**src/rtl/uart_rx_byte_buffer_pkg.sv**
```systemverilog
// rtl/uart_rx_byte_buffer_pkg.sv - shared FSM encoding and UART constants for the RX byte buffer
package uart_rx_byte_buffer_pkg;

  typedef enum logic [1:0] {
    IDLE      = 2'd0,
    POP       = 2'd1,
    WAIT_BUSY = 2'd2,
    WAIT_DONE = 2'd3
  } state_t;

  localparam int UART_CLKS_PER_BIT = 217;

  function automatic int count_width(input int depth);
    return $clog2(depth) + 1;
  endfunction

endpackage

```
**src/rtl/sync_fifo.sv**
```systemverilog
// rtl/sync_fifo.sv - single-clock FIFO with registered count and simultaneous read/write
module sync_fifo #(
  parameter int WIDTH = 8,
  parameter int DEPTH = 16
) (
  input  logic                     clk,
  input  logic                     rst,
  input  logic                     wr_en,
  input  logic [WIDTH-1:0]         wr_data,
  input  logic                     rd_en,
  output logic [WIDTH-1:0]         rd_data,
  output logic [$clog2(DEPTH):0]   count,
  output logic                     full,
  output logic                     empty
);

  localparam int PW = $clog2(DEPTH);
  localparam int CW = PW + 1;
  localparam logic [CW-1:0] FULL_CNT = CW'(DEPTH);

  logic [WIDTH-1:0] mem [DEPTH];
  logic [PW-1:0]    wr_ptr;
  logic [PW-1:0]    rd_ptr;
  logic             do_wr;
  logic             do_rd;

  // A full FIFO still accepts a write when a read frees the head slot in the same cycle.
  assign do_rd   = rd_en & ~empty;
  assign do_wr   = wr_en & (~full | do_rd);
  assign full    = (count == FULL_CNT);
  assign empty   = (count == '0);
  assign rd_data = mem[rd_ptr];

  always_ff @(posedge clk) begin
    if (do_wr) begin
      mem[wr_ptr] <= wr_data;
    end
  end

  always_ff @(posedge clk) begin
    if (rst) begin
      wr_ptr <= '0;
      rd_ptr <= '0;
      count  <= '0;
    end else begin
      if (do_wr) begin
        wr_ptr <= wr_ptr + 1'b1;
      end
      if (do_rd) begin
        rd_ptr <= rd_ptr + 1'b1;
      end
      case ({do_wr, do_rd})
        2'b10:   count <= count + 1'b1;
        2'b01:   count <= count - 1'b1;
        default: count <= count;
      endcase
    end
  end

endmodule

```
**src/rtl/uart_rx_byte_buffer.sv**
```systemverilog
// rtl/uart_rx_byte_buffer.sv - buffers UART RX bytes and replays them to the TX, paced by its busy flag
module uart_rx_byte_buffer
  import uart_rx_byte_buffer_pkg::*;
#(
  parameter int DEPTH        = 16,
  parameter int BUSY_TIMEOUT = 4
) (
  input  logic                   i_Clk,
  input  logic                   i_Rst,
  input  logic                   i_RX_DV,
  input  logic [7:0]             i_RX_Byte,
  input  logic                   i_TX_Active,
  output logic                   o_TX_DV,
  output logic [7:0]             o_TX_Byte,
  output logic [7:0]             o_Last_Byte,
  output logic [$clog2(DEPTH):0] o_Count,
  output logic                   o_Empty,
  output logic                   o_Full,
  output logic                   o_Overflow
);

  localparam int TW = $clog2(BUSY_TIMEOUT + 1);

  state_t        state;
  state_t        state_next;
  logic [TW-1:0] timer;
  logic          pop;
  logic          wr_en;
  logic [7:0]    head;

  assign pop   = (state == POP);
  assign wr_en = i_RX_DV & (~o_Full | pop);

  sync_fifo #(
    .WIDTH (8),
    .DEPTH (DEPTH)
  ) u_fifo (
    .clk     (i_Clk),
    .rst     (i_Rst),
    .wr_en   (wr_en),
    .wr_data (i_RX_Byte),
    .rd_en   (pop),
    .rd_data (head),
    .count   (o_Count),
    .full    (o_Full),
    .empty   (o_Empty)
  );

  always_ff @(posedge i_Clk) begin
    if (i_Rst) begin
      state <= IDLE;
    end else begin
      state <= state_next;
    end
  end

  always_ff @(posedge i_Clk) begin
    if (i_Rst || state != WAIT_BUSY) begin
      timer <= '0;
    end else begin
      timer <= timer + 1'b1;
    end
  end

  // Last byte follows every strobe, even one dropped on overflow.
  always_ff @(posedge i_Clk) begin
    if (i_Rst) begin
      o_Last_Byte <= '0;
      o_Overflow  <= 1'b0;
    end else if (i_RX_DV) begin
      o_Last_Byte <= i_RX_Byte;
      if (o_Full && !pop) begin
        o_Overflow <= 1'b1;
      end
    end
  end

  always_comb begin
    state_next = state;
    o_TX_DV    = 1'b0;
    o_TX_Byte  = '0;
    case (state)
      IDLE: begin
        if (!o_Empty && !i_TX_Active) begin
          state_next = POP;
        end
      end
      POP: begin
        o_TX_DV    = 1'b1;
        o_TX_Byte  = head;
        state_next = WAIT_BUSY;
      end
      WAIT_BUSY: begin
        if (i_TX_Active) begin
          state_next = WAIT_DONE;
        end else if (timer == TW'(BUSY_TIMEOUT - 1)) begin
          state_next = IDLE;
        end
      end
      WAIT_DONE: begin
        if (!i_TX_Active) begin
          state_next = IDLE;
        end
      end
      default: state_next = IDLE;
    endcase
  end

endmodule

```
**config.mk**
```make
export PLATFORM = ihp-sg13g2
export DESIGN_NAME = uart_rx_byte_buffer
export DESIGN_NICKNAME = d
export VERILOG_FILES = /design/src/rtl/uart_rx_byte_buffer_pkg.sv /design/src/rtl/sync_fifo.sv /design/src/rtl/uart_rx_byte_buffer.sv
export SDC_FILE = /design/constraint.sdc
export NUM_CORES = 1
export LEC_CHECK = 0
export BUFFER_PORTS_ARGS = -buffer_cell sg13g2_buf_2
export CAP_MARGIN = 25
export CORE_MARGIN = 17
export CORE_UTILIZATION = 35
export CTS_BUF_LIST = sg13g2_buf_4 sg13g2_buf_8 sg13g2_buf_16
export DETAILED_ROUTE_END_ITERATION = 10
export PLACE_DENSITY = 0.61
export SLEW_MARGIN = 20
export SYNTH_ARGS = -nofsm -noshare
export SYNTH_HDL_FRONTEND = slang
export SYNTH_SLANG_ARGS = --single-unit
```
**constraint.sdc**
```tcl
create_clock -name i_Clk -period 2.5 [get_ports i_Clk]
set_clock_uncertainty 0.15 [all_clocks]
set_input_delay 0.25 -clock i_Clk [delete_from_list [all_inputs] [get_ports i_Clk]]
set_output_delay 0.25 -clock i_Clk [all_outputs]
set_load 0.005 [all_outputs]
```
**ihp-sg13g2_excerpts/config.mk**
```make
# From ihp-sg13g2/config.mk (excerpt)
# The design's config.mk overrides what is set with ?=.
export DONT_USE_CELLS += \
sg13g2_lgcp_1 \
sg13g2_sighold \
sg13g2_slgcp_1 \
sg13g2_dfrbp_2
export IO_PLACER_V ?= Metal2
export IO_PLACER_H ?= Metal3
export MIN_ROUTING_LAYER    ?= Metal2
export MAX_ROUTING_LAYER    ?= Metal5
```
**ihp-sg13g2_excerpts/tech.lef**
```lef
# From ihp-sg13g2/lef/sg13g2_tech.lef (excerpt)
LAYER Metal2
  TYPE ROUTING ;
  DIRECTION VERTICAL ;
  PITCH 0.48 ;
  WIDTH 0.20 ;
END Metal2
LAYER Metal3
  TYPE ROUTING ;
  DIRECTION HORIZONTAL ;
  PITCH 0.42 ;
  WIDTH 0.20 ;
END Metal3
LAYER Metal4
  TYPE ROUTING ;
  DIRECTION VERTICAL ;
  PITCH 0.48 ;
  WIDTH 0.20 ;
END Metal4
LAYER Metal5
  TYPE ROUTING ;
  DIRECTION HORIZONTAL ;
  PITCH 0.42 ;
  WIDTH 0.20 ;
END Metal5
# From ihp-sg13g2/lef/sg13g2_stdcell.lef (excerpt)
SITE CoreSite
  CLASS CORE ;
  SIZE 0.48 BY 3.78 ;
END CoreSite
```
**ihp-sg13g2_excerpts/setRC.tcl**
```tcl
# From ihp-sg13g2/setRC.tcl (excerpt)
# kohm/um and pF/um, for estimates until the routed wires are extracted.
set_layer_rc -layer Metal2 -resistance 2.53519E-03 -capacitance 1.69121E-04
set_layer_rc -layer Metal3 -resistance 1.54329E-03 -capacitance 1.82832E-04
set_layer_rc -layer Metal4 -resistance 6.31424E-04 -capacitance 1.66454E-04
set_layer_rc -layer Metal5 -resistance 6.84051E-04 -capacitance 8.57431E-05
set_wire_rc -signal -resistance 2.07259E-03 -capacitance 1.73072E-04
set_wire_rc -clock -resistance 2.48603E-03 -capacitance 1.44812E-04
```
**ihp-sg13g2_excerpts/cells.lib**
```liberty
/* Parts of the Liberty data used for synthesis and timing (excerpt, values as in the source). It
   holds, for a selection of cell families, the type with the most instances after synthesis (run
   1). It also covers part of the worst setup path after layout (run 1). Delay tables are given for
   some arcs of that path, cut to the rows and columns near its slews and loads. Where several
   tables fit an arc's edges, the slowest sets its delay; tables that set no delay on this path are
   left out. Everything else is left out. */
/* ihp-sg13g2/lib/sg13g2_stdcell_typ_1p20V_25C.lib */
library (sg13g2_stdcell_typ_1p20V_25C) {
  delay_model : table_lookup;
  capacitive_load_unit (1,pf);
  leakage_power_unit : "1pW";
  time_unit : "1ns";
  voltage_unit : "1V";
  input_threshold_pct_fall : 50;
  input_threshold_pct_rise : 50;
  nom_temperature : 25;
  nom_voltage : 1.2;
  output_threshold_pct_fall : 50;
  output_threshold_pct_rise : 50;
  slew_lower_threshold_pct_fall : 20;
  slew_lower_threshold_pct_rise : 20;
  slew_upper_threshold_pct_fall : 80;
  slew_upper_threshold_pct_rise : 80;
  operating_conditions (sg13g2_stdcell_typ_1p20V_25C) {
    process : 1;
    temperature : 25;
    voltage : 1.2;
  }
  lu_table_template (TIMING_DELAY_7x7ds1) {
    variable_1 : input_net_transition;
    variable_2 : total_output_net_capacitance;
  }
  cell (sg13g2_buf_1) {
    area : 7.2576;
    cell_leakage_power : 110.317;
    pin (X) {
      direction : "output";
      function : "A";
      timing () {
        related_pin : "A";
        timing_sense : positive_unate;
        timing_type : combinational;
        cell_rise (TIMING_DELAY_7x7ds1) {
          index_1 ("0.0966, 0.174, 0.3294, 0.6408");
          index_2 ("0.0648, 0.108, 0.18");
          values ( \
            "0.26469, 0.385024, 0.585176", \
            "0.286279, 0.406452, 0.606907", \
            "0.317797, 0.437829, 0.63809", \
            "0.363637, 0.483223, 0.683356" \
          );
        }
      }
    }
    pin (A) {
      direction : "input";
      capacitance : 0.00226339;
    }
  }
  cell (sg13g2_buf_2) {
    area : 9.072;
    pin (X) {
      direction : "output";
      function : "A";
      timing () {
        related_pin : "A";
        timing_sense : positive_unate;
        timing_type : combinational;
        cell_fall (TIMING_DELAY_7x7ds1) {
          index_1 ("0.0186, 0.0966, 0.174");
          index_2 ("0.001, 0.0468");
          values ( \
            "0.0610477, 0.122568", \
            "0.0973287, 0.160149", \
            "0.121182, 0.185907" \
          );
        }
      }
    }
    pin (A) {
      direction : "input";
      capacitance : 0.00261926;
    }
  }
  cell (sg13g2_dfrbpq_1) {
    area : 48.9888;
    cell_leakage_power : 510.516;
    pin (Q) {
      direction : "output";
      function : "IQ";
      timing () {
        related_pin : "CLK";
        timing_sense : non_unate;
        timing_type : rising_edge;
        cell_rise (TIMING_DELAY_7x7ds1) {
          index_1 ("0.0186, 0.0966");
          index_2 ("0.0648, 0.108");
          values ( \
            "0.336742, 0.456284", \
            "0.374646, 0.494267" \
          );
        }
      }
    }
    pin (CLK) {
      direction : "input";
      capacitance : 0.00276968;
    }
    pin (D) {
      direction : "input";
      capacitance : 0.00141962;
    }
    pin (RESET_B) {
      direction : "input";
      capacitance : 0.00508666;
    }
    ff (IQ,IQN) {
      clear : "RESET_B'";
      clocked_on : "CLK";
      next_state : "D";
    }
  }
  cell (sg13g2_mux2_1) {
    area : 18.144;
    cell_leakage_power : 246.339;
    pin (X) {
      direction : "output";
      function : "(!S*A0)+(S*A1)";
    }
    pin (A0) {
      direction : "input";
      capacitance : 0.00278055;
    }
    pin (A1) {
      direction : "input";
      capacitance : 0.00288461;
    }
    pin (S) {
      direction : "input";
      capacitance : 0.00505031;
    }
  }
  cell (sg13g2_mux4_1) {
    area : 38.1024;
    pin (X) {
      direction : "output";
      function : "(A0*(!S0*!S1))+(A1*(S0*!S1))+(A2*(!S0*S1))+(A3*(S0*S1))";
      timing () {
        related_pin : "S0";
        timing_sense : negative_unate;
        timing_type : combinational;
        when : "(A2 * !A3 * S1)";
        cell_fall (TIMING_DELAY_7x7ds1) {
          index_1 ("0.0966, 0.174, 0.3294, 0.6408");
          index_2 ("0.001, 0.0234");
          values ( \
            "0.234428, 0.315231", \
            "0.259685, 0.3404", \
            "0.296848, 0.377372", \
            "0.352369, 0.433161" \
          );
        }
      }
    }
    pin (A0) {
      direction : "input";
      capacitance : 0.0027824;
    }
    pin (A1) {
      direction : "input";
      capacitance : 0.00275974;
    }
    pin (A2) {
      direction : "input";
      capacitance : 0.00278105;
    }
    pin (A3) {
      direction : "input";
      capacitance : 0.00284281;
    }
    pin (S0) {
      direction : "input";
      capacitance : 0.00824878;
    }
    pin (S1) {
      direction : "input";
      capacitance : 0.00501805;
    }
  }
  cell (sg13g2_nor2_1) {
    area : 7.2576;
    pin (Y) {
      direction : "output";
      function : "!(A+B)";
      timing () {
        related_pin : "B";
        timing_sense : negative_unate;
        timing_type : combinational;
        cell_rise (TIMING_DELAY_7x7ds1) {
          index_1 ("0.0186, 0.0966");
          index_2 ("0.001, 0.0234");
          values ( \
            "0.0354437, 0.167884", \
            "0.0583183, 0.203188" \
          );
        }
      }
    }
    pin (A) {
      direction : "input";
      capacitance : 0.00304068;
    }
    pin (B) {
      direction : "input";
      capacitance : 0.00291906;
    }
  }
  cell (sg13g2_o21ai_1) {
    area : 9.072;
    pin (Y) {
      direction : "output";
      function : "!((A1+A2)*B1)";
      timing () {
        related_pin : "A1";
        timing_sense : negative_unate;
        timing_type : combinational;
        cell_fall (TIMING_DELAY_7x7ds1) {
          index_1 ("0.0186, 0.0966, 0.174");
          index_2 ("0.001, 0.0234");
          values ( \
            "0.0463427, 0.141384", \
            "0.0732122, 0.176555", \
            "0.089886, 0.206298" \
          );
        }
      }
    }
    pin (A1) {
      direction : "input";
      capacitance : 0.00337155;
    }
    pin (A2) {
      direction : "input";
      capacitance : 0.0033406;
    }
    pin (B1) {
      direction : "input";
      capacitance : 0.00320963;
    }
  }
}
```
# Word level (Yosys, flattened, before mapping)
# Memories as Yosys holds them, arrays and structs flattened. A register that Yosys moved wholly into a read port is not among the register bits.
# Cells that the tools add are included.
# word_totals
ff_bits	27
ramBits	128
mem_count	1
in_bits	12
# op_classes
muxes	12
eq_ne	11
n_reduce_logical	11
bitwise	7
n_addsub	5
# memory_table
memory	words	width	rd	rd_clocked_by_memory_dff	write_ports	line_no	text
u_fifo.mem	16	8	1	1	1	sync_fifo.sv:21	logic [WIDTH-1:0] mem [DEPTH];
# ops
op	count
5-bit case mux with 2 select lines	1
4-bit by 1-bit adder with 4-bit output (second input constant)	2
2-bit 2-to-1 mux	4
4-bit 2-to-1 mux	2
8-bit 2-to-1 mux	1
2-bit case mux with 4 select lines	1
2-bit equality test (second input constant)	3
2-bit inequality test (second input constant)	3
5-bit by 1-bit adder with 5-bit output (second input constant)	1
5-bit equality test (second input constant)	1
5-bit zero test	1
5-bit by 1-bit subtractor with 5-bit output (second input constant)	1
2-bit by 1-bit equality test with 1-bit output (second input constant)	2
3-bit by 1-bit adder with 3-bit output (second input constant)	1
1-bit bitwise AND	3
3-bit by 2-bit equality test with 1-bit output (second input constant)	1
1-bit zero test	3
1-bit 2-to-1 mux	3
3-bit inequality test (second input constant)	1
3-bit AND reduction	1
1-bit logical AND	2
2-bit zero test	1
1-bit NOT	2
1-bit bitwise OR	2
3 further kinds	3

# Longest topological paths before layout
# Gate-level depths: netlist (run 1).
# logic_depth
ltp_word	7
mapped_depth	8
depth_no_buf	5

# Modules after synthesis
# Synthesis (run 1) repeated with hierarchy kept, for this count alone.
# unflattened
cells_unflattened	536
hier_area_um2	13829.3
# modules_own_cells
module	n_inst	area_per_inst_um2	cells_per_inst	seq_area_each_um2
sync_fifo	1	12655.4	466	7103.4
uart_rx_byte_buffer	1	1173.9	70	685.8

# Worst setup path before layout (run 1)
# Ideal clock, no wire load.
# synth_timing
path_kind	reg2reg
from	register u_fifo.count[0]
to	memory u_fifo.mem[7][7]
path_stages_with_launch	8
t_arrival_ps	1151
path_slack_ps	1077
path_buffers	3
required_ps	2228
path_cell_list	dfrbpq_1 buf_8 nor4_2 and3_1 buf_8 or3_2 buf_8 mux2_1
# synth_via
elab_chain_len	7
# synth_lines
element	line_no	text
from (decl)	sync_fifo.sv:12	output logic [$clog2(DEPTH):0] count,
from (signal assigned)	sync_fifo.sv:53	2'b10: count <= count + 1'b1;
from (signal assigned)	sync_fifo.sv:54	2'b01: count <= count - 1'b1;
from (signal assigned)	sync_fifo.sv:55	default: count <= count;
5-bit equality test or 5-bit zero test (tied branches)	sync_fifo.sv:30, sync_fifo.sv:31	
1-bit NOT (on tied branches)	sync_fifo.sv:29, uart_rx_byte_buffer.sv:32, sync_fifo.sv:28	
1-bit bitwise OR or 1-bit bitwise AND (tied branches)	uart_rx_byte_buffer.sv:32, sync_fifo.sv:28	
1-bit bitwise AND or 1-bit bitwise OR (tied branches)	uart_rx_byte_buffer.sv:32, sync_fifo.sv:29	
1-bit bitwise AND *	sync_fifo.sv:29	assign do_wr = wr_en & (~full | do_rd);
1-bit 2-to-1 mux *	sync_fifo.sv:35	if (do_wr) begin
1-bit 2-to-1 mux (not written as such) *	sync_fifo.sv:36	mem[wr_ptr] <= wr_data;
to (decl)	sync_fifo.sv:21	
# Mark *: on every way between the ends. The rest lies on a longest branch, timed or not.

# The excerpt's cells in the synthesized netlist (run 1)
# synth_cells_by_type
cell	count	total_area_um2
dfrbpq_1	159	7789.2
mux2_1	136	2467.6
buf_1	40	290.3
mux4_1	24	914.5
nor2_1	22	159.7
o21ai_1	14	127.0
buf_2	4	36.3
types not in the excerpt (27)	205	2187.8
all cells	604	13972.3

# Worst setup path after layout (run 1), arc by arc
# Loads are pin plus wire capacitance. Wire resistance can move a delay away from a plain table lookup.
# layout_path_start
path_kind	reg2out
launch_clock_arrival_ns	0.3668
# layout_arcs
cell	arc	edge_in_out	input_wire_delay_ns	input_slew_ns	output_load_pF	cell_delay_ns
dfrbpq_1	CLK->Q	rise->rise	0.0000	0.0254	0.0720	0.3582
buf_1	A->X	rise->rise	0.0025	0.2947	0.0753	0.3390
buf_1	A->X	rise->rise	0.0020	0.3102	0.0666	0.3175
mux4_1	S0->X	rise->fall	0.0018	0.2754	0.0045	0.2965
nor2_1	B->Y	fall->rise	0.0000	0.0464	0.0040	0.0621
o21ai_1	A1->Y	rise->fall	0.0000	0.0627	0.0053	0.0806
buf_2	A->X	fall->fall	0.0001	0.0742	0.0091	0.0979
# layout_capture
t_arrival_ns	1.9251
required_ns	2.1000
path_slack_ns	0.1749

==> results of run 1 <==
==> layer usage <==
layer / vias up / share of wire [%]
Metal3: 30 / 48
Metal5: - / 0.029
Metal4: 2 / 0.52
Metal1: 2613 / -
Metal2: 2127 / 51
==> cells in the final DEF (no fill, tap or decap), drive strengths merged, types with 10 or more instances in the layout <==
cell / n
dfrbpq: 159
tiehi: 159
mux2: 136
buf: 136
nand2: 38
nand3: 26
mux4: 24
nand2b: 22
nor2: 22
a21oi: 19
o21ai: 14
nand4: 13
dlygate4sd3: 11
a22oi: 10
==> stage by stage <==
stage | power (mW) | std cells | instance area, µm² | hold WS, ns | setup WS (ns)
2_1_floorplan | 4.15 | 762 | 15100 | 0.113 | 1.08
3_3_place_gp | 4.27 | 783 | 15000 | 0.126 | 0.551
3_5_place_dp | 4.27 | 783 | 15000 | 0.130 | 0.536
4_1_cts | 7.04 | 844 | 16700 | 0.0835 | 0.131
5_1_grt | 7.22 | 844 | 16700 | 0.101 | 0.00739
6_report | 7.01 | 844 | 16700 | 0.102 | 0.175
==> worst paths after layout <==
kind / end / slack (ns)
worst max-delay path: o_TX_Byte[4] / 0.17
worst max register to register: u_fifo.mem[10][0]$_DFFE_PP_ / 0.51
worst min register to register: o_Overflow$_SDFFE_PP0P_ / 0.13
worst min-delay path: u_fifo.wr_ptr[1]$_SDFFE_PP0P_ / 0.10
==> state kept, by name (all words and copies together) (netlist names), named ones only <==
| name | cells |
|---|---|
| o_Last_Byte | 8 |
| o_Overflow | 1 |
| state | 2 |
| timer | 3 |
| u_fifo.count | 5 |
| u_fifo.mem | 128 |
| u_fifo.rd_ptr | 4 |
| u_fifo.wr_ptr | 4 |
==> logic make-up (layout without fill, tap and decap cells) <==
| kind of cell | after synthesis | in the layout | synth area share [%] |
|---|---|---|---|
| flops | 159 | 159 | 55.7 |
| other cells | 1 | 159 | 0.0519 |
| mux | 160 | 160 | 24.2 |
| xor+xnor | 3 | 3 | 0.312 |
| buf+inv | 74 | 156 | 5.97 |
| simple gates | 163 | 163 | 10.7 |
| compound gates | 44 | 44 | 3.02 |
==> worst min-delay path, cell delays in order <==
cell      delay, ns
buf_2          0.08
nand3b_1       0.06
inv_1          0.08
nand2_1        0.06
a21oi_1        0.05
==> area by class of cell <==
cell class	count	share of cell area (%)
sequential	159	46.6
multi-input combinational	370	31.9
clock buffer	49	8.99
tie	159	6.90
timing repair buffer	98	5.32
inverter	8	0.260
clock inverter	1	0.0325
==> power by group <==
part	internal (mW)	switching (mW)
registers	3.69	0.0757
logic	0.251	0.238
clock network	1.90	0.853
==> run_results.csv, run 1 <==
group,metric,value,unit
status,status,"finished, violations left",
status,violations,"max-fanout violations",
min_path,min_from,"i_RX_DV",
clocking,numCtsBuffers,49,
floorplan,chipHeight,234,µm
timing,finalCritPeriodShare,93.0,%
clocking,cts_sinks,159,
timing,finalHoldViolCount,0,
setup_path,worstPathArrival,1.93,ns
setup_path,endpoint_kind,"output pin",
layout,final_core_util,42.7,%
drt,first_pass_iters,4,
yosys,synth.avg_cell_area,23.1,µm²
grt,antenna_found_initial,0,
setup_path,cpPeakStageDelay,0.36,ns
floorplan,core,0.0392,mm²
setup_path,required,2.10,ns
yosys,ys_seq_area_share,55.7,%
clocking,cts_max_path_buffers,3,
grt,grt_max_degree,17,
setup_path,path_buf_inv,3,
layout,antenna_cells,0,
timing,rsz0062_at_grt,"no",
setup_path,worstPathMaxFanout,8,
timing,finalMaxSlewViolations,0,
timing,fmax,430,MHz
setup_path,rr_worst_depth,6,
timing,setup_viol,0,
yosys,syn_area,0.0140,mm²
yosys,synthTopCellsByArea,"dfrbpq_1, mux2_1, mux4_1, buf_8, buf_1",
setup_path,crit_top_cell,"buf_1",
layout,multiInputGateArea,0.00534,mm²
yosys,synth.most_common_cell,"dfrbpq_1",
min_path,hold_path_class,"in2reg",
layout,regArea,0.00779,mm²
layout,fin_nets,857,
setup_path,cp_top_family,"buffers and inverters",
floorplan,die_w,234,µm
yosys,synth_top_area_cell,"dfrbpq_1",
drt,wl_per_cell,28.4,µm
setup_path,crit_cells,6,
layout,drive_above_1_share,11.3,%
drt,vias,4772,
timing,tightest_slew,0.681,ns
setup_path,cp-start-kind,"flip-flop",
clocking,cts_setup_buffers,0,
layout,area_growth,19.7,%
timing,fin_tns_setup,0,ns
setup_path,reg2reg_from,"u_fifo.count[1]$_SDFFE_PP0P_",
yosys,synth_common_cells,"dfrbpq_1, mux2_1, buf_1",
yosys,ys_types,34,
setup_path,path_cells,"buf_1 -> buf_1 -> mux4_1 -> nor2_1 -> o21ai_1 -> buf_2",
grt,first_global_vias,5195,
layout,fillCellCount,2287,
drt,drtIter0Drc,170,
clocking,htreeDepth,5,
yosys,synth_top_area_share,55.7,%
timing,period_needed,2.33,ns
drt,wl_metal4,124,µm
clocking,clock_latency,0.37,ns
grt,track_usage,5.97,%
power_and_ir_drop,ir_worst_vdd,7260,µV
yosys,synthCells,604,
power_and_ir_drop,cellLeakagePower,1510,nW
placement,place_hpwl,17700,µm
grt,use_metal3,10.5,%
placement,place.gp.congestion,0.478,
placement,portBuffers,36,
floorplan,ios,37,
yosys,ys_seq_elements,159,
grt,gr-usage-metal2,13.7,%
setup_path,slowest_stage,"dfrbpq_1",
drt,detail-route-antenna-nets,0,
clocking,cts-root-buf,"buf_8",
drt,drc_errors,0,
grt,grt.busiest_layer,"Metal2",
clocking,postCtsHoldBufs,11,
clocking,cts_resized,0,
yosys,ys.flop_type,"dfrbpq_1",
grt,grt_first_pass_wirelength,37100,µm
drt,dr_wl_metal3,11500,µm
clocking,clkTransAtPathRegs,0.03,ns
floorplan,tap_cells,0,
yosys,yosysWarningCount,1,
floorplan,initial_core_util,35.7,%
floorplan,rows,52,
flow_run,cap_violations,0,
floorplan,dieArea,0.0547,mm²
drt,metal2_length,12300,µm
min_path,hold_depth,5,
drt,via_per_inst,5.65,
grt,gr-total-overflow,0,
setup_path,path_class,"reg2out",
drt,wl,24000,µm
clocking,cts_tree,"done",
grt,use_metal4,0,%
timing,drv_fanout,1,
timing,maxSlewHeadroom,72.9,%
power_and_ir_drop,powerDensity,419,mW/mm²
Power figures use the tool's default switching activity.
==> run 2, diff against run 1 <==
Settings changed: BUFFER_PORTS_ARGS -buffer_cell sg13g2_buf_2 to not set, DONT_BUFFER_PORTS set to 1, PLACE_DENSITY 0.61 to 0.6.
==> run_results.csv, run 2 (same netlist as run 1, synthesis figures left out) <==
group,metric,value,unit
timing,drv_fanout,1,
floorplan,rows,52,
setup_path,r2r-end,"u_fifo.mem[13][0]$_DFFE_PP_",
drt,metal2_length,12300,µm
clocking,postCtsHoldBufs,13,
layout,reg.largest.list,"u_fifo.mem x128, o_Last_Byte x8, u_fifo.count x5",
setup_path,cpPeakStageDelay,0.34,ns
clocking,cts_setup_buffers,0,
floorplan,chipHeight,234,µm
setup_path,r2r_slack,0.58,ns
setup_path,path_class,"reg2out",
placement,place.gp.congestion,0.491,
placement,dpl_worst_slack,0.621,ns
setup_path,required,2.10,ns
setup_path,reg2reg_from,"u_fifo.count[1]$_SDFFE_PP0P_",
clocking,cts_resized,0,
drt,wl_per_cell,30.8,µm
setup_path,rr_worst_depth,4,
placement,dp.cells,724,
floorplan,die_w,234,µm
layout,layout_common_cells,"dfrbpq_1, tiehi, mux2_1",
status,status,"finished, violations left",
setup_path,slowest_stage,"dfrbpq_1",
timing,rsz0062_at_grt,"no",
grt,grt_max_degree,32,
setup_path,crit_top_cell,"buf_1",
setup_path,cp-start-kind,"flip-flop",
layout,largest-register,"u_fifo.mem",
timing,finalWorstSetupSlack,0.350,ns
grt,gr-total-overflow,0,
timing,period_needed,2.15,ns
floorplan,ios,37,
setup_path,critPathCapture,"o_TX_Byte[4]",
clocking,cts_sinks,159,
power_and_ir_drop,powerDensity,424,mW/mm²
flow_run,cap_violations,0,
timing,finalHoldViolCount,0,
timing,finalCritPeriodShare,86.0,%
layout,area_growth,17.9,%
timing,fmax,465,MHz
clocking,numCtsBuffers,49,
drt,wl_metal4,502,µm
drt,wl,25200,µm
drt,detail-route-antenna-nets,0,
layout,drive_above_1_share,6.99,%
clocking,clkTransAtPathRegs,0.03,ns
power_and_ir_drop,cellLeakagePower,1520,nW
timing,finalMaxSlewViolations,0,
layout,largest_reg_flops,128,
clocking,cts-root-buf,"buf_8",
min_path,hold_path_class,"in2reg",
placement,portBuffers,0,
setup_path,endpoint_kind,"output pin",
floorplan,core,0.0392,mm²
timing,maxSlewHeadroom,61.3,%
grt,track_usage,6.08,%
drt,drc_errors,0,
power_and_ir_drop,power.total,6.99,mW
drt,drtIter0Drc,194,
drt,first_pass_iters,4,
drt,top_layer_used,"Metal4",
setup_path,worstPathArrival,1.75,ns
timing,fin_tns_setup,0,ns
clocking,cts_tree,"done",
drt,vias,4761,
layout,fillCellCount,2297,
floorplan,tap_cells,0,
grt,antenna_found_initial,0,
layout,final_core_util,42.1,%
layout,final_cells,816,
layout,antenna_cells,0,
setup_path,worstPathMaxFanout,8,
timing,tightest_slew,0.970,ns
setup_path,path_cells,"buf_1 -> buf_1 -> buf_1 -> nand2_1 -> nand4_1 -> nand3_1 -> o21ai_1",
clocking,cts_max_path_buffers,3,
floorplan,dieArea,0.0547,mm²
clocking,htreeDepth,5,
layout,fin_nets,829,
placement,place_hpwl,16800,µm
power_and_ir_drop,ir_worst_vdd,4900,µV
floorplan,initial_core_util,35.7,%
grt,first_global_vias,4951,
drt,dr_wl_metal3,12300,µm
clocking,clock_latency,0.37,ns
grt,grt_first_pass_wirelength,36800,µm
status,violations,"max-fanout violations",
drt,via_per_inst,5.83,
timing,setup_viol,0,
==> run 2: final cells by class <==
| type | count | area, µm² | area share, % |
|---|---|---|---|
| clock inverter | 1 | 5.44 | 0.0331 |
| multi-input combinational | 370 | 5340 | 32.4 |
| clock buffer | 49 | 1500 | 9.13 |
| sequential | 159 | 7790 | 47.3 |
| inverter | 8 | 43.5 | 0.264 |
| tie | 159 | 1150 | 7.01 |
| timing repair buffer | 70 | 630 | 3.82 |
==> run 2: worst min path at each step <==
| stage | startpoint | to | slack [ns] | depth (start not counted) |
|---|---|---|---|---|
| 2_1_floorplan | timer[0]$_SDFF_PP0_ | timer[0]$_SDFF_PP0_ | 0.11 | 1 |
| 3_3_place_gp | timer[0]$_SDFF_PP0_ | timer[0]$_SDFF_PP0_ | 0.14 | 1 |
| 3_5_place_dp | timer[0]$_SDFF_PP0_ | timer[0]$_SDFF_PP0_ | 0.14 | 1 |
| 4_1_cts | i_RX_DV | u_fifo.wr_ptr[2]$_SDFFE_PP0P_ | 0.002 | 3 |
| 5_1_grt | i_RX_DV | u_fifo.wr_ptr[2]$_SDFFE_PP0P_ | 0.002 | 3 |
| 6_report | i_RX_DV | u_fifo.count[3]$_SDFFE_PP0P_ | 0.03 | 3 |
==> run 2: worst max-delay path, delay by kind of cell (launching register included) <==
family	cells	cell delay, ns
buf+inv	3	0.55
flops	1	0.34
simple gates	3	0.26
compound gates	1	0.23
==> run 2: layer usage <==
metal | vias up | track usage (%)
Metal1 | 2559 | -
Metal2 | 2137 | 13.9
Metal3 | 65 | 10.6
Metal4 | 0 | 0.0956
Metal5 | - | 0
==> run 2: per-stage QoR <==
stage | hold WS, ns | cell area (µm²)
6_report | 0.0260 | 16500
2_1_floorplan | 0.113 | 15100
3_3_place_gp | 0.139 | 14500
4_1_cts | 0.00174 | 16300
3_5_place_dp | 0.144 | 14500
5_1_grt | 0.00242 | 16500
==> run 2: power breakdown <==
group,internal (mW),switching (mW)
clock network,1.90,0.867
registers,3.69,0.0762
logic,0.220,0.232
total,5.81,1.18
==> run 3, diff against run 2 <==
Settings changed: CORE_ASPECT_RATIO set to 0.8.
==> run_results.csv, run 3 (same netlist as run 1, synthesis figures left out) <==
group,metric,value,unit
drt,wl_per_cell,32.1,µm
timing,tightest_slew,0.942,ns
layout,fillCellCount,2285,
clocking,cts_sinks,159,
layout,drive_above_1_share,6.99,%
timing,rsz0062_at_grt,"no",
clocking,cts_max_path_buffers,3,
clocking,htreeDepth,5,
placement,dpl_worst_slack,0.572,ns
floorplan,dieArea,0.0547,mm²
setup_path,slowest_stage,"and2_1",
layout,antenna_cells,0,
layout,fin_nets,829,
placement,place.gp.congestion,0.462,
drt,drtIter0Drc,163,
drt,wl,26200,µm
timing,whs,0.0254,ns
timing,setup_viol,0,
floorplan,chipHeight,213,µm
setup_path,cpPeakStageDelay,0.31,ns
power_and_ir_drop,ir_worst_vdd,7220,µV
timing,finalMaxSlewViolations,0,
min_path,hold_path_class,"in2reg",
flow_run,cap_violations,0,
drt,vias,4783,
setup_path,worstPathArrival,1.91,ns
grt,track_usage,6.24,%
layout,regArea,0.00779,mm²
timing,fin_tns_setup,0,ns
setup_path,r2r_slack,0.54,ns
clocking,cts-root-buf,"buf_8",
clocking,numCtsBuffers,49,
setup_path,reg2reg_from,"u_fifo.count[1]$_SDFFE_PP0P_",
min_path,min_from,"i_RX_DV",
min_path,holdPathEnd,"u_fifo.count[3]$_SDFFE_PP0P_",
setup_path,r2r-end,"u_fifo.mem[9][7]$_DFFE_PP_",
layout,layout_common_cells,"dfrbpq_1, tiehi, mux2_1",
drt,detail-route-antenna-nets,0,
min_path,hold_depth,3,
setup_path,worstPathMaxFanout,8,
setup_path,endpoint_kind,"output pin",
timing,finalCritPeriodShare,92.6,%
layout,final_core_util,42.5,%
status,status,"finished, violations left",
grt,first_global_vias,5154,
floorplan,tap_cells,0,
setup_path,path_cells,"nand2b_1 -> buf_1 -> inv_1 -> and2_1 -> nand3_1 -> o21ai_1",
timing,maxSlewHeadroom,62.4,%
setup_path,cp_top_family,"simple AND/OR/NAND/NOR gates",
drt,drc_errors,0,
grt,antenna_found_initial,1,
layout,area_growth,17.9,%
timing,finalWorstSetupSlack,0.186,ns
floorplan,rows,46,
drt,via_per_inst,5.86,
layout,multiInputGateArea,0.00534,mm²
timing,drv_fanout,1,
timing,period_needed,2.31,ns
power_and_ir_drop,power.total,6.98,mW
status,violations,"max-fanout violations",
timing,finalHoldViolCount,0,
setup_path,path_class,"reg2out",
layout,reg.largest.list,"u_fifo.mem x128, o_Last_Byte x8, u_fifo.count x5",
setup_path,cp-start-kind,"flip-flop",
power_and_ir_drop,cellLeakagePower,1490,nW
layout,largest_reg_flops,128,
placement,portBuffers,0,
drt,metal2_length,13000,µm
floorplan,die_w,257,µm
clocking,clock_latency,0.37,ns
clocking,cts_tree,"done",
grt,grt_max_degree,32,
setup_path,required,2.10,ns
grt,gr-total-overflow,0,
drt,wl_metal4,166,µm
floorplan,initial_core_util,36.1,%
drt,dr_wl_metal3,13100,µm
power_and_ir_drop,powerDensity,424,mW/mm²
timing,fmax,432,MHz
layout,largest-register,"u_fifo.mem",
placement,place_hpwl,17200,µm
setup_path,path_buf_inv,2,
floorplan,ios,37,
floorplan,core,0.0387,mm²
clocking,clkTransAtPathRegs,0.03,ns
grt,grt_first_pass_wirelength,37900,µm
drt,first_pass_iters,4,
setup_path,rr_worst_depth,6,
## run 3: power breakdown
group,total [mW],switching [mW],internal (mW)
sequential,3.77,0.0775,3.69
clock,2.75,0.850,1.90
combinational,0.463,0.243,0.220
## run 3: timing repair
item	4_1_cts	5_1_grt
hold buffers	13	0
setup endpoints to repair	0	0
endpoints found under the hold margin	159	0
setup buffers	0	0
gates resized for setup	0	0
## run 3: layout make-up
type	count	share of cell area (%)
tie cells	159	7.01
inverters	8	0.264
clock inverters	1	0.0331
multi-input cells	370	32.4
flip-flops and latches	159	47.3
repair buffers	70	3.82
clock buffers	49	9.13
## run 3: stage by stage
stage / area (µm²) / instances
2_1_floorplan: 15100 / 762
3_3_place_gp: 14600 / 727
3_5_place_dp: 14600 / 727
4_1_cts: 16300 / 790
5_1_grt: 16500 / 816
6_report: 16500 / 816
## run 3: tightest hold or removal path, stage by stage
cell	delay (ns)
nor4_1	0.03
a22oi_1	0.09
mux2_1	0.12
## run 3: worst max path at each step
stage | start | end | slack (ns) | cells past startpoint
3_5_place_dp | u_fifo.count[1]$_SDFFE_PP0P_ | u_fifo.mem[6][3]$_DFFE_PP_ | 0.57 | 6
3_3_place_gp | state[1]$_SDFFE_PP0P_ | u_fifo.mem[12][1]$_DFFE_PP_ | 0.58 | 4
6_report | state[1]$_SDFFE_PP0P_ | o_TX_Byte[2] | 0.19 | 6
2_1_floorplan | u_fifo.count[0]$_SDFFE_PP0P_ | u_fifo.mem[7][7]$_DFFE_PP_ | 1.08 | 7
4_1_cts | state[1]$_SDFFE_PP0P_ | o_TX_Byte[3] | 0.20 | 6
5_1_grt | state[1]$_SDFFE_PP0P_ | o_TX_Byte[2] | 0.05 | 6
## run 3: metal layers
metal   vias up  global-route usage (%)  part of all wire (%)
Metal1     2569                       -                     -
Metal3       41                    11.5                    50
Metal5        -                       0                 0.080
Metal2     2169                    13.6                    49
Metal4        4                       0                  0.63
